The PDK used here is ASAP7 with modified .lib files: the timing, capacitance and power values were changed, while the .lef, .gds and wire RC files are unchanged. All results below are for the modified .lib, and differ from what the original PDK gives.

### config.mk
export PLATFORM = asap7
export DESIGN_NAME = bcd_sub_serial
export DESIGN_NICKNAME = d
export VERILOG_FILES = /design/src/rtl/bcd_sub_serial.sv
export SDC_FILE = /design/constraint.sdc
export NUM_CORES = 2
export LEC_CHECK = 0
export ABC_AREA = 1
export BC_NLDM_LIB_FILES = /design/modified/asap7sc7p5t_AO_RVT_FF_nldm_211120.lib /design/modified/asap7sc7p5t_INVBUF_RVT_FF_nldm_220122.lib /design/modified/asap7sc7p5t_OA_RVT_FF_nldm_211120.lib /design/modified/asap7sc7p5t_SIMPLE_RVT_FF_nldm_211120.lib /design/modified/asap7sc7p5t_SEQ_RVT_FF_nldm_220123.lib
export BUFFER_PORTS_ARGS = -buffer_cell BUFx4_ASAP7_75t_R
export CAP_MARGIN = 10
export CORE_AREA = 1 1 40.5 40.7
export CORNER = BC
export CTS_CLUSTER_DIAMETER = 8
export DETAILED_ROUTE_END_ITERATION = 8
export DIE_AREA = 0 0 41.5 41.7
export HOLD_SLACK_MARGIN = 10.0
export MAX_ROUTING_LAYER = M5
export PLACE_DENSITY = 0.88
export SLEW_MARGIN = 20
export SYNTH_ARGS = -nofsm -noshare
export SYNTH_HDL_FRONTEND = slang
export SYNTH_SLANG_ARGS = --single-unit
### constraint.sdc
# times in ps, capacitances in fF
create_clock -name clk -period 980 [get_ports clk]
set_input_delay 147 -clock clk [delete_from_list [all_inputs] [get_ports clk]]
set_output_delay 147 -clock clk [all_outputs]
set_load 1 [all_outputs]
### src/rtl/bcd_sub_serial.sv
// Digit-serial BCD subtractor: captures two DIGITS-wide BCD operands and
// produces a - b - bin one digit per cycle, least significant digit first.
module bcd_sub_serial #(
  parameter int DIGITS = 100
) (
  input  logic                  clk,
  input  logic                  areset_n,
  input  logic                  in_valid,
  output logic                  in_ready,
  input  logic [4*DIGITS-1:0]   a,
  input  logic [4*DIGITS-1:0]   b,
  input  logic                  bin,
  output logic                  out_valid,
  input  logic                  out_ready,
  output logic [4*DIGITS-1:0]   diff,
  output logic                  bout,
  output logic                  err
);

  localparam int CW = $clog2(DIGITS + 1);

  typedef enum logic [1:0] {
    IDLE = 2'd0,
    RUN  = 2'd1,
    DONE = 2'd2
  } state_t;

  state_t              state_q, state_d;
  logic [CW-1:0]       cnt_q, cnt_d;
  logic [4*DIGITS-1:0] a_q, a_d;
  logic [4*DIGITS-1:0] b_q, b_d;
  logic [4*DIGITS-1:0] diff_q, diff_d;
  logic                br_q, br_d;
  logic                bout_q, bout_d;
  logic                err_q, err_d;

  logic [3:0]          a_dig, b_dig, res_dig;
  logic [4:0]          t;
  logic                br_new;
  logic                last_dig;

  // Select the operand digits addressed by the counter.
  always_comb begin
    a_dig = '0;
    b_dig = '0;
    for (int i = 0; i < DIGITS; i++) begin
      if (cnt_q == CW'(i)) begin
        a_dig = a_q[i*4 +: 4];
        b_dig = b_q[i*4 +: 4];
      end
    end
  end

  // a_i - b_i - br lies in -16..15, so a 5-bit two's-complement result suffices;
  // adding 10 modulo 16 on the low nibble gives the borrowed digit.
  always_comb begin
    t       = {1'b0, a_dig} - {1'b0, b_dig} - {4'b0000, br_q};
    br_new  = t[4];
    res_dig = t[4] ? (t[3:0] + 4'd10) : t[3:0];
  end

  assign last_dig = (cnt_q == CW'(DIGITS - 1));

  always_comb begin
    state_d = state_q;
    cnt_d   = cnt_q;
    a_d     = a_q;
    b_d     = b_q;
    diff_d  = diff_q;
    br_d    = br_q;
    bout_d  = bout_q;
    err_d   = err_q;

    unique case (state_q)
      IDLE: begin
        if (in_valid) begin
          a_d     = a;
          b_d     = b;
          br_d    = bin;
          cnt_d   = '0;
          err_d   = 1'b0;
          state_d = RUN;
        end
      end
      RUN: begin
        for (int i = 0; i < DIGITS; i++) begin
          if (cnt_q == CW'(i)) diff_d[i*4 +: 4] = res_dig;
        end
        br_d = br_new;
        if ((a_dig > 4'd9) || (b_dig > 4'd9)) err_d = 1'b1;
        if (last_dig) begin
          bout_d  = br_new;
          state_d = DONE;
        end else begin
          cnt_d = cnt_q + CW'(1);
        end
      end
      DONE: begin
        if (out_ready) state_d = IDLE;
      end
      default: state_d = IDLE;
    endcase
  end

  always_ff @(posedge clk or negedge areset_n) begin
    if (!areset_n) begin
      state_q <= IDLE;
      cnt_q   <= '0;
      a_q     <= '0;
      b_q     <= '0;
      diff_q  <= '0;
      br_q    <= 1'b0;
      bout_q  <= 1'b0;
      err_q   <= 1'b0;
    end else begin
      state_q <= state_d;
      cnt_q   <= cnt_d;
      a_q     <= a_d;
      b_q     <= b_d;
      diff_q  <= diff_d;
      br_q    <= br_d;
      bout_q  <= bout_d;
      err_q   <= err_d;
    end
  end

  assign in_ready  = (state_q == IDLE);
  assign out_valid = (state_q == DONE);
  assign diff      = diff_q;
  assign bout      = bout_q;
  assign err       = err_q;

endmodule

### asap7_excerpts/config.mk
# Excerpt of asap7/config.mk
# A value set with ?= is a default, which the design's own settings replace.
export DONT_USE_CELLS          = *x1p*_ASAP7* *xp*_ASAP7*
export DONT_USE_CELLS          += SDF* ICG*
export IO_PLACER_H             ?= M4
export IO_PLACER_V             ?= M5
export MIN_ROUTING_LAYER       ?= M2
export MIN_CLK_ROUTING_LAYER   ?= M4
export MAX_ROUTING_LAYER       ?= M7
### asap7_excerpts/tech.lef
# Excerpt of asap7/lef/asap7_tech_1x_201209.lef
LAYER M1
  TYPE ROUTING ;
  DIRECTION VERTICAL ;
  PITCH 0.036 ;
  WIDTH 0.018 ;
END M1
LAYER M2
  TYPE ROUTING ;
  DIRECTION HORIZONTAL ;
  WIDTH 0.018 ;
  PITCH 0.045 0.036 ;
END M2
LAYER M3
  TYPE ROUTING ;
  DIRECTION VERTICAL ;
  PITCH 0.036 ;
  WIDTH 0.018 ;
END M3
LAYER M4
  TYPE ROUTING ;
  DIRECTION HORIZONTAL ;
  PITCH 0.048 ;
  WIDTH 0.024 ;
END M4
LAYER M5
  TYPE ROUTING ;
  DIRECTION VERTICAL ;
  PITCH 0.048 ;
  WIDTH 0.024 ;
END M5
LAYER M6
  TYPE ROUTING ;
  DIRECTION HORIZONTAL ;
  PITCH 0.064 ;
  WIDTH 0.032 ;
END M6
LAYER M7
  TYPE ROUTING ;
  DIRECTION VERTICAL ;
  PITCH 0.064 ;
  WIDTH 0.032 ;
  TYPE ROUTING ;
  DIRECTION VERTICAL ;
END M7
# Excerpt of asap7/lef/asap7sc7p5t_28_R_1x_220121a.lef
SITE asap7sc7p5t
  CLASS CORE ;
  SIZE 0.054 BY 0.270 ;
END asap7sc7p5t
### asap7_excerpts/setRC.tcl
# Excerpt of asap7/setRC.tcl
# kohm/um and fF/um, for estimates until the routed wires are extracted.
set_layer_rc -layer M2 -resistance 4.62311E-02 -capacitance 1.84542E-01
set_layer_rc -layer M3 -resistance 3.63251E-02 -capacitance 1.53955E-01
set_layer_rc -layer M4 -resistance 2.03083E-02 -capacitance 1.89434E-01
set_layer_rc -layer M5 -resistance 1.93005E-02 -capacitance 1.71593E-01
set_layer_rc -layer M6 -resistance 1.18619E-02 -capacitance 1.76146E-01
set_layer_rc -layer M7 -resistance 1.25311E-02 -capacitance 1.47030E-01
set_wire_rc -signal -resistance 3.23151E-02 -capacitance 1.73323E-01
set_wire_rc -clock -resistance 5.13971E-02 -capacitance 1.44549E-01
### asap7_excerpts/modified/cells.lib
/* modified .lib (not the original values) */
/* Excerpt of the modified library that the flow read. It holds, for a selection of cell families,
   the type with the most instances after synthesis. It also covers part of the worst setup path
   after synthesis. Delay tables are given for some arcs of that path, cut to the rows and columns
   near its slews and loads. Of an arc's conditions, only those that set its delay on the path are
   kept. Further tables are examples, with their first few index points only. Units and nominal
   conditions, the same in each file, are given once. Everything else is left out. */
/* /design/modified/asap7sc7p5t_AO_RVT_FF_nldm_211120.lib (modified) */
library (asap7sc7p5t_AO_RVT_FF_nldm_211120) {
  delay_model : table_lookup;
  capacitive_load_unit (1,ff);
  leakage_power_unit : "1pW";
  time_unit : "1ps";
  voltage_unit : "1V";
  nom_voltage : 0.77;
  lu_table_template (delay_template_7x7_x1) {
    variable_1 : input_net_transition;
    variable_2 : total_output_net_capacitance;
  }
  power_lut_template (power_template_7x7_x1) {
    variable_1 : input_transition_time;
    variable_2 : total_output_net_capacitance;
  }
  cell (AO21x1_ASAP7_75t_R) {
    area : 0.08748;
    leakage_power () {
      value : 91.0368;
    }
    pin (Y) {
      direction : output;
      function : "(A1 * A2) + (B)";
      max_capacitance : 46.08;
      internal_power () {
        related_pin : "B";
        when : "(!A1 * !A2)";
        rise_power (power_template_7x7_x1) {
          index_1 ("5, 10, 20");
          index_2 ("0.72, 1.44, 2.88");
          values ( \
            "0.0884397, 0.0926003, 0.0962085", \
            "0.0841932, 0.0876168, 0.0913514", \
            "0.0817068, 0.0848102, 0.0887543" \
          );
        }
      }
    }
    pin (A1) {
      direction : input;
      capacitance : 0.520807;
    }
    pin (A2) {
      direction : input;
      capacitance : 0.532705;
    }
    pin (B) {
      direction : input;
      capacitance : 0.532949;
    }
  }
  cell (AOI21x1_ASAP7_75t_R) {
    area : 0.11664;
    pin (Y) {
      direction : output;
      function : "(!A1 * !B) + (!A2 * !B)";
      max_capacitance : 23.04;
      timing () {
        related_pin : "A2";
        timing_sense : negative_unate;
        timing_type : combinational;
        cell_rise (delay_template_7x7_x1) {
          index_1 ("5, 10, 20, 40");
          index_2 ("1.44, 2.88");
          values ( \
            "8.58853, 11.9566", \
            "9.70315, 13.0683", \
            "11.6162, 15.2542", \
            "14.404, 18.6373" \
          );
        }
      }
    }
    pin (A1) {
      direction : input;
      capacitance : 1.04142;
    }
    pin (A2) {
      direction : input;
      capacitance : 0.915407;
    }
    pin (B) {
      direction : input;
      capacitance : 1.04296;
    }
  }
}
/* /design/modified/asap7sc7p5t_INVBUF_RVT_FF_nldm_220122.lib (modified) */
library (asap7sc7p5t_INVBUF_RVT_FF_nldm_211120) {
  lu_table_template (delay_template_7x7_x1) {
    variable_1 : input_net_transition;
    variable_2 : total_output_net_capacitance;
  }
  cell (BUFx2_ASAP7_75t_R) {
    area : 0.0729;
    leakage_power () {
      value : 99.1556;
    }
    pin (Y) {
      direction : output;
      function : "A";
      max_capacitance : 92.16;
    }
    pin (A) {
      direction : input;
      capacitance : 0.646287;
    }
  }
  cell (BUFx6f_ASAP7_75t_R) {
    area : 0.1458;
    pin (Y) {
      direction : output;
      function : "A";
      max_capacitance : 184.32;
      timing () {
        related_pin : "A";
        timing_sense : positive_unate;
        timing_type : combinational;
        cell_fall (delay_template_7x7_x1) {
          index_1 ("80, 160, 320");
          index_2 ("2.88, 5.76, 11.52");
          values ( \
            "22.4484, 24.0146, 26.5461", \
            "29.6494, 31.3928, 34.12", \
            "40.037, 41.9834, 45.0425" \
          );
        }
      }
    }
    pin (A) {
      direction : input;
      capacitance : 1.49314;
    }
  }
  cell (INVx1_ASAP7_75t_R) {
    area : 0.04374;
    leakage_power () {
      value : 42.7272;
    }
    pin (Y) {
      direction : output;
      function : "!A";
      max_capacitance : 46.08;
      timing () {
        related_pin : "A";
        timing_sense : negative_unate;
        timing_type : combinational;
        cell_rise (delay_template_7x7_x1) {
          index_1 ("20, 40");
          index_2 ("1.44, 2.88");
          values ( \
            "9.47477, 13.1809", \
            "12.6167, 17.5814" \
          );
        }
      }
    }
    pin (A) {
      direction : input;
      capacitance : 0.799948;
    }
  }
}
/* /design/modified/asap7sc7p5t_OA_RVT_FF_nldm_211120.lib (modified) */
library (asap7sc7p5t_OA_RVT_FF_nldm_211120) {
  lu_table_template (delay_template_7x7_x1) {
    variable_1 : input_net_transition;
    variable_2 : total_output_net_capacitance;
  }
  cell (OA22x2_ASAP7_75t_R) {
    area : 0.1458;
    leakage_power () {
      value : 142.707;
    }
    pin (Y) {
      direction : output;
      function : "(A1 * B1) + (A1 * B2) + (A2 * B1) + (A2 * B2)";
      max_capacitance : 92.16;
      timing () {
        related_pin : "B1";
        timing_sense : positive_unate;
        timing_type : combinational;
        when : "(A1 * !A2 * !B2)";
        cell_rise (delay_template_7x7_x1) {
          index_1 ("40, 80");
          index_2 ("1.44, 2.88");
          values ( \
            "30.1679, 33.6102", \
            "35.9097, 39.4487" \
          );
        }
      }
    }
    pin (A1) {
      direction : input;
      capacitance : 0.62303;
    }
    pin (A2) {
      direction : input;
      capacitance : 0.662583;
    }
    pin (B1) {
      direction : input;
      capacitance : 0.574467;
    }
    pin (B2) {
      direction : input;
      capacitance : 0.63057;
    }
  }
}
/* /design/modified/asap7sc7p5t_SIMPLE_RVT_FF_nldm_211120.lib (modified) */
library (asap7sc7p5t_SIMPLE_RVT_FF_nldm_250407) {
  lu_table_template (delay_template_7x7) {
    variable_1 : input_net_transition;
    variable_2 : total_output_net_capacitance;
  }
  power_lut_template (power_template_7x7) {
    variable_1 : input_transition_time;
    variable_2 : total_output_net_capacitance;
  }
  cell (AND3x1_ASAP7_75t_R) {
    area : 0.08748;
    cell_leakage_power : 76.7339;
    leakage_power () {
      value : 76.7339;
    }
    pin (Y) {
      direction : output;
      function : "(A * B * C)";
      max_capacitance : 46.08;
      timing () {
        related_pin : "A";
        timing_sense : positive_unate;
        timing_type : combinational;
        cell_fall (delay_template_7x7) {
          index_1 ("10, 20");
          index_2 ("0.72, 1.44, 2.88");
          values ( \
            "9.01945, 10.4756, 13.1395", \
            "10.8503, 12.3595, 15.0688" \
          );
        }
      }
    }
    pin (A) {
      direction : input;
      capacitance : 0.555324;
    }
    pin (B) {
      direction : input;
      capacitance : 0.52058;
    }
    pin (C) {
      direction : input;
      capacitance : 0.548604;
    }
  }
  cell (FAx1_ASAP7_75t_R) {
    area : 0.20412;
    cell_leakage_power : 244.322;
    leakage_power () {
      value : 244.322;
    }
    pin (CON) {
      direction : output;
      function : "(!A * !B) + (!A * !CI) + (!B * !CI)";
      max_capacitance : 46.08;
      timing () {
        related_pin : "B";
        timing_sense : negative_unate;
        timing_type : combinational;
        when : "(!A * CI)";
        cell_rise (delay_template_7x7) {
          index_1 ("5, 10");
          index_2 ("1.44, 2.88, 5.76");
          values ( \
            "15.9955, 22.3526, 34.8672", \
            "17.1762, 23.5817, 36.1536" \
          );
        }
      }
    }
    pin (SN) {
      direction : output;
      function : "(A * B * !CI) + (A * !B * CI) + (!A * B * CI) + (!A * !B * !CI)";
      max_capacitance : 46.08;
    }
    pin (A) {
      direction : input;
      capacitance : 1.63462;
    }
    pin (B) {
      direction : input;
      capacitance : 1.79358;
    }
    pin (CI) {
      direction : input;
      capacitance : 1.32103;
    }
  }
  cell (NAND2x1_ASAP7_75t_R) {
    area : 0.08748;
    cell_leakage_power : 95.6599;
    leakage_power () {
      value : 95.6599;
    }
    pin (Y) {
      direction : output;
      function : "(!A) + (!B)";
      max_capacitance : 46.08;
      timing () {
        related_pin : "B";
        timing_sense : negative_unate;
        timing_type : combinational;
        cell_rise (delay_template_7x7) {
          index_1 ("10, 20, 40");
          index_2 ("5.76, 11.52, 23.04");
          values ( \
            "30.9302, 52.7032, 95.9935", \
            "35.7763, 57.6283, 100.966", \
            "45.5977, 67.5716, 110.985" \
          );
        }
      }
    }
    pin (A) {
      direction : input;
      capacitance : 0.841604;
    }
    pin (B) {
      direction : input;
      capacitance : 0.842829;
    }
  }
  cell (NOR2x1_ASAP7_75t_R) {
    area : 0.08748;
    cell_leakage_power : 66.9744;
    leakage_power () {
      value : 66.9744;
    }
    pin (Y) {
      direction : output;
      function : "(!A * !B)";
      max_capacitance : 46.08;
      timing () {
        related_pin : "B";
        timing_sense : negative_unate;
        timing_type : combinational;
        cell_fall (delay_template_7x7) {
          index_1 ("10, 20");
          index_2 ("0.72, 1.44, 2.88");
          values ( \
            "6.4553, 8.25581, 11.4471", \
            "8.01736, 10.3981, 14.2054" \
          );
        }
      }
      internal_power () {
        related_pin : "B";
        rise_power (power_template_7x7) {
          index_1 ("5, 10");
          index_2 ("0.72, 1.44");
          values ( \
            "0.320527, 0.327935", \
            "0.312292, 0.318435" \
          );
        }
      }
    }
    pin (A) {
      direction : input;
      capacitance : 0.926024;
    }
    pin (B) {
      direction : input;
      capacitance : 0.938561;
    }
  }
  cell (OR4x1_ASAP7_75t_R) {
    area : 0.10206;
    pin (Y) {
      direction : output;
      function : "(A) + (B) + (C) + (D)";
      max_capacitance : 46.08;
      timing () {
        related_pin : "A";
        timing_sense : positive_unate;
        timing_type : combinational;
        cell_fall (delay_template_7x7) {
          index_1 ("10, 20, 40");
          index_2 ("0.72, 1.44");
          values ( \
            "22.2941, 25.1153", \
            "24.9447, 27.7522", \
            "29.7246, 32.6311" \
          );
        }
      }
    }
    pin (A) {
      direction : input;
      capacitance : 0.610945;
    }
    pin (B) {
      direction : input;
      capacitance : 0.57069;
    }
    pin (C) {
      direction : input;
      capacitance : 0.569471;
    }
    pin (D) {
      direction : input;
      capacitance : 0.586312;
    }
  }
  cell (OR5x1_ASAP7_75t_R) {
    area : 0.11664;
    cell_leakage_power : 87.7276;
    leakage_power () {
      value : 87.7276;
    }
    pin (Y) {
      direction : output;
      function : "(A) + (B) + (C) + (D) + (E)";
      max_capacitance : 46.08;
    }
    pin (A) {
      direction : input;
      capacitance : 0.527626;
    }
    pin (B) {
      direction : input;
      capacitance : 0.485905;
    }
    pin (C) {
      direction : input;
      capacitance : 0.484041;
    }
    pin (D) {
      direction : input;
      capacitance : 0.484418;
    }
    pin (E) {
      direction : input;
      capacitance : 0.522334;
    }
  }
  cell (TIEHIx1_ASAP7_75t_R) {
    area : 0.04374;
    cell_leakage_power : 0.925385;
    leakage_power () {
      value : 0.925385;
    }
    pin (H) {
      direction : output;
      function : "1";
    }
  }
  cell (XOR2x2_ASAP7_75t_R) {
    area : 0.16038;
    cell_leakage_power : 162.452;
    leakage_power () {
      value : 162.452;
    }
    pin (Y) {
      direction : output;
      function : "(A * !B) + (!A * B)";
      max_capacitance : 92.16;
      timing () {
        related_pin : "A";
        timing_sense : non_unate;
        timing_type : combinational;
        cell_rise (delay_template_7x7) {
          index_1 ("5, 10");
          index_2 ("1.44, 2.88, 5.76");
          values ( \
            "17.8379, 19.8343, 23.2327", \
            "18.971, 20.9705, 24.3683" \
          );
        }
      }
    }
    pin (A) {
      direction : input;
      capacitance : 0.776744;
    }
    pin (B) {
      direction : input;
      capacitance : 0.843757;
    }
  }
}
/* /design/modified/asap7sc7p5t_SEQ_RVT_FF_nldm_220123.lib (modified) */
library (asap7sc7p5t_SEQ_RVT_FF_nldm_220123) {
  lu_table_template (delay_template_7x7) {
    variable_1 : input_net_transition;
    variable_2 : total_output_net_capacitance;
  }
  power_lut_template (passive_power_template_7x1) {
    variable_1 : input_transition_time;
  }
  cell (DFFASRHQNx1_ASAP7_75t_R) {
    area : 0.37908;
    leakage_power () {
      value : 255.499;
    }
    pin (QN) {
      direction : output;
      function : "IQN";
      max_capacitance : 46.08;
      timing () {
        related_pin : "CLK";
        timing_sense : non_unate;
        timing_type : rising_edge;
        cell_fall (delay_template_7x7) {
          index_1 ("5, 10");
          index_2 ("2.88, 5.76");
          values ( \
            "36.9377, 44.548", \
            "38.1527, 45.7607" \
          );
        }
      }
    }
    pin (CLK) {
      direction : input;
      capacitance : 0.472963;
      internal_power () {
        when : "(!D * !RESETN * !SETN * !QN)";
        rise_power (passive_power_template_7x1) {
          index_1 ("5, 10");
          values ( \
            "0.250875, 0.247245" \
          );
        }
      }
    }
    pin (D) {
      direction : input;
      capacitance : 0.586023;
    }
    pin (RESETN) {
      direction : input;
      capacitance : 0.754734;
    }
    pin (SETN) {
      direction : input;
      capacitance : 1.09459;
    }
    ff (IQN,IQNN) {
      clear : "!SETN";
      clocked_on : "CLK";
      next_state : "!D";
      preset : "!RESETN";
    }
  }
}
(results with the modified .lib)
# Cells and area after synthesis, for the excerpt's cell types
# synth_cell_usage
lib_cell	n	total_area_um2
NOR2x1	1478	129.295
DFFASRHQNx1	1212	459.445
AO21x1	1106	96.753
INVx1	1022	44.702
AND3x1	427	37.354
BUFx2	322	23.474
AOI21x1	128	14.930
OA22x2	69	10.060
OR5x1	48	5.599
NAND2x1	48	4.199
OR4x1	45	4.593
BUFx6f	12	1.750
FAx1	2	0.408
XOR2x2	2	0.321
TIEHIx1	1	0.044
other types (23)	335	43.288
total	6257	876.214

# Cell delays on the worst setup path before layout
# OpenSTA, ideal clock, no wires.
# synth_path_start
path_kind	register to register
launch_clock_arrival_ps	0.0
# synth_arcs
lib_cell	arc	edge_in_out	input_transition_ps	output_load_fF	arc_delay_ps	out_arrival_ps
DFFASRHQNx1	CLK -> QN	rise -> fall	0.0	3.61	37.7	37.7
INVx1	A -> Y	fall -> rise	24.0	1.47	10.2	47.8
NOR2x1	B -> Y	rise -> fall	12.3	2.35	10.9	58.7
AND2x2	A -> Y	fall -> fall	17.2	6.69	19.9	78.6
BUFx2	A -> Y	fall -> fall	15.1	6.13	19.1	97.7
NAND2x1	B -> Y	fall -> rise	15.1	5.88	33.9	131.6
OA22x2	B1 -> Y	rise -> rise	57.5	0.65	30.8	162.4
OA21x2	B -> Y	rise -> rise	10.3	0.48	20.4	182.8
AND5x1	A -> Y	rise -> rise	10.0	0.44	19.1	201.9
AND5x1	C -> Y	rise -> rise	8.2	0.48	21.3	223.2
AND5x1	A -> Y	rise -> rise	8.3	0.94	19.9	243.0
NOR2x1	B -> Y	rise -> fall	10.3	0.61	6.2	249.2
(+3 left out)	n/a	n/a	n/a	n/a	n/a	n/a
OR4x1	A -> Y	fall -> fall	10.5	1.04	23.7	340.2
AOI21x1	B -> Y	fall -> rise	11.4	0.80	8.7	348.9
INVx1	A -> Y	rise -> fall	10.5	1.79	7.3	356.2
FAx1	B -> CON	fall -> rise	9.3	1.79	18.6	374.7
FAx1	B -> SN	rise -> rise	30.4	2.54	45.7	420.4
NOR2x1	A -> Y	rise -> fall	47.3	1.60	16.7	437.1
AND3x1	A -> Y	fall -> fall	18.8	1.04	11.3	448.4
AOI21x1	B -> Y	fall -> rise	5.9	2.34	11.0	459.4
OAI21x1	B -> Y	rise -> fall	18.0	14.89	51.2	510.6
BUFx6f	A -> Y	fall -> fall	92.3	9.15	26.7	537.2
AOI21x1	A2 -> Y	fall -> rise	11.6	1.89	11.1	548.3
NOR2x2	B -> Y	rise -> fall	17.6	0.58	6.4	554.7
# synth_capture
t_arrival_ps	554.7
required_ps	975.7
setup_slack_ps	421.0

(results with the modified .lib)
==> reports/results.tsv <==
stage	metric	value	unit
yosys	synthTopCellsByCount	1478 x NOR2x1, 1212 x DFFASRHQNx1, 1106 x AO21x1	
cts	cts_tree	built	
cts	cts_buffers	77	
placement	dp_hpwl	22.48	mm
floorplanning	rows	146	
floorplanning	core	1556	sq um
outcome	violations	slew limit	
cts	cts_hold_buf	0	
worst_setup_path	cp_top_family	simple AND/OR/NAND/NOR gates	
cts	post_cts.repair.setup_buffers	0	
global_routing	grt_pass1_wl	40.65	mm
detailed_routing	drt.antenna.violating_nets	0	
floorplanning	dieArea	1731	sq um
yosys	synth_area	876.2	sq um
cts	path_clk_slew	12	ps
yosys	ys_warn_count	1	
floorplanning	fp.dieW	41.50	um
placement	place_area	1044	sq um
detailed_routing	wl_per_cell	3.292	um
cts	cts.sink_count	1212	
yosys	async_flop_share	1.000	
cts	clk_latency	76	ps
detailed_routing	drc	0	
worst_setup_path	cp_max_fo	47	
yosys	avgSynthCellArea	0.1400	sq um
yosys	yosysMostFrequentCell	NOR2x1	
global_routing	overflow	0	
power	power_density	8946	nW/um^2
timing	max_freq	1276	MHz
layout	syn2layout_area_growth	23.81	%
yosys	synth_seq_cells	1212	
timing	setup_tns	0	ps
run	maxCapViolCount	0	
detailed_routing	first_pass_iters	5	
cts	cts-root-buf	BUFx8	
timing	relSlewSlack	-0.01530	
worst_setup_path	worst-path-buf-inv	3	
yosys	synth_top_area_cell	DFFASRHQNx1	
layout	antennaDiodeCount	0	
detailed_routing	drt_iter0_markers	2372	
detailed_routing	vias	69550	
timing	worstMarginPinSlew	324.9	ps
layout	nets	9288	
power	p_switching	5.426	mW
timing	hold_viol_final	0	
power	ir_worst_vdd	18.07	mV
cts	cts_buffer_depth	3	
yosys	yosysSeqAreaShare	0.5244	
detailed_routing	routed_wl	29.34	mm
yosys	ys.flop_type	DFFASRHQNx1	
yosys	synth_cells	6257	
timing	skew	14.49	ps
power	intPower	4.278	mW
power	power	9.705	mW
floorplanning	ioPinCount	1209	
layout	fillers	7128	
layout	drive_gt1_frac	0.2034	
cts	cts_resized	0	
worst_setup_path	crit_slowest_cell	NAND2x1	
power	switching_share	0.5591	
layout	design_area	1085	sq um
timing	setup_viol	0	
worst_hold_path	min_path_type	flop to flop	
placement	port_buffers	1208	
timing	grt_setup_unrepaired	false	
timing	drv_slew	19	
yosys	yosys-top-cells-area	DFFASRHQNx1 52%, NOR2x1 15%, AO21x1 11%, INVx1 5.1%, AND3x1 4.3%	
worst_setup_path	path_class	flop to flop	
floorplanning	die_height	41.70	um
worst_setup_path	end_kind	flop	
floorplanning	start_util	0.5631	
global_routing	grt_use_total	0.2573	
global_routing	grt_pass1_vias	59480	
power	p_leak	669.1	nW
worst_setup_path	crit_required	1040	ps
worst_setup_path	path_cells	AND3x1, BUFx3, NAND2x1, OA22x2, OA21x2, AND5x1, AND5x1, AND5x1, NOR2x1, OR4x1, OR4x1, OR5x1, OR4x1, AOI21x1, INVx1, FAx1, FAx1, NOR2x1, AND3x1, AOI21x1, OAI21x1, BUFx6f, AOI21x1, NOR2x2	
timing	period_minus_slack	783.5	ps
placement	gp_congestion	0.7130	
yosys	synth_top_area_frac	0.5244	
power	clkPwrFrac	0.148	
timing	fin_crit_sh	0.7995	
yosys	synth.distinct_cells	38	
worst_setup_path	cp.arrival	844	ps
global_routing	grt_max_degree	163	
worst_setup_path	slowest_delay	61	ps
outcome	outcome	finished with violations	
cts	cts_max_level	3	
power	combPwrFrac	0.560	
detailed_routing	viasPerCell	7.805	
power	seqPwrFrac	0.293	
worst_setup_path	startpoint_type	flop	
[metrics by stage]
| step | util | hold WS [ps] | setup slack [ps] | instances |
|---|---|---|---|---|
| floorplan | - | 30.15 | 421.0 | 7468 |
| CTS | 0.6963 | 31.63 | 242.4 | 8907 |
| global placement | 0.6709 | 31.50 | 254.1 | 8763 |
| global route | 0.6972 | 33.00 | 199.0 | 8911 |
| detailed placement | 0.6712 | 31.57 | 248.1 | 8764 |
| finish | 0.6972 | 31.78 | 196.5 | 8911 |
[layout by cell type, fill, tap and decap left out, drive strengths merged, types with 47 or more instances in the layout]
cell type	instances
NAND2	65
NOR2	1580
AND2	47
OA22	69
OR5	48
DFFASRHQN	1212
TIEHI	1212
AO21	1106
BUF	1368
INV	1047
AOI21	128
AND3	430
[final timing paths]
check	slack, ps	from	cells past startpoint	end
min in group asynchronous	74	areset_n	1	diff[85]
worst max register to register	197	cnt_q[5]	24	diff[231]
worst max-delay path	197	cnt_q[5]	24	diff[231]
worst min register to register	32	err	1	err
max in group asynchronous	576	areset_n	5	a_q[135]
worst min-delay path	32	err	1	err
[flip-flops by register name, indices dropped and copies added (netlist names)]
| register | cells |
|---|---|
| br_q | 1 |
| bout | 1 |
| diff | 400 |
| state_q | 2 |
| a_q | 400 |
| err | 1 |
| cnt_q | 7 |
| b_q | 400 |
[power groups by stage]
stage / logic (mW) / registers, mW / clock network, mW
2_1_floorplan: 4.69 / 2.73 / 0
3_3_place_gp: 5.36 / 2.84 / 0
3_5_place_dp: 5.41 / 2.84 / 0
4_1_cts: 5.43 / 2.83 / 1.42
5_1_grt: 5.61 / 2.87 / 1.47
6_report: 5.43 / 2.84 / 1.43
[cell families after synthesis]
family          synth area share
compound gates            0.1553
xor+xnor               0.0005658
fa+ha+maj              0.0006157
buf+inv                  0.08070
flops                     0.5244
other cells           0.00004992
simple gates              0.2384
[metal layers]
layer | wire length, um | GRT usage
M3 | 13900 | 0.3914
M4 | 6170 | 0.08967
M6 | 0 | -
M5 | 1302 | 0.05270
M7 | 0 | -
M2 | 7964 | 0.4443
[final cells by class]
cell class | count | area, sq um | area share
Timing Repair Buffer | 1274 | 131.6 | 0.1213
Clock inverter | 49 | 12.23 | 0.01128
Inverter | 1026 | 44.95 | 0.04144
Clock buffer | 94 | 26.73 | 0.02464
Tap cell | 366 | 10.67 | 0.009838
Tie cell | 1212 | 53.01 | 0.04887
Sequential cell | 1212 | 459.4 | 0.4235
Multi-Input combinational cell | 3678 | 346.2 | 0.3191
Power figures use the tool's default switching activity.
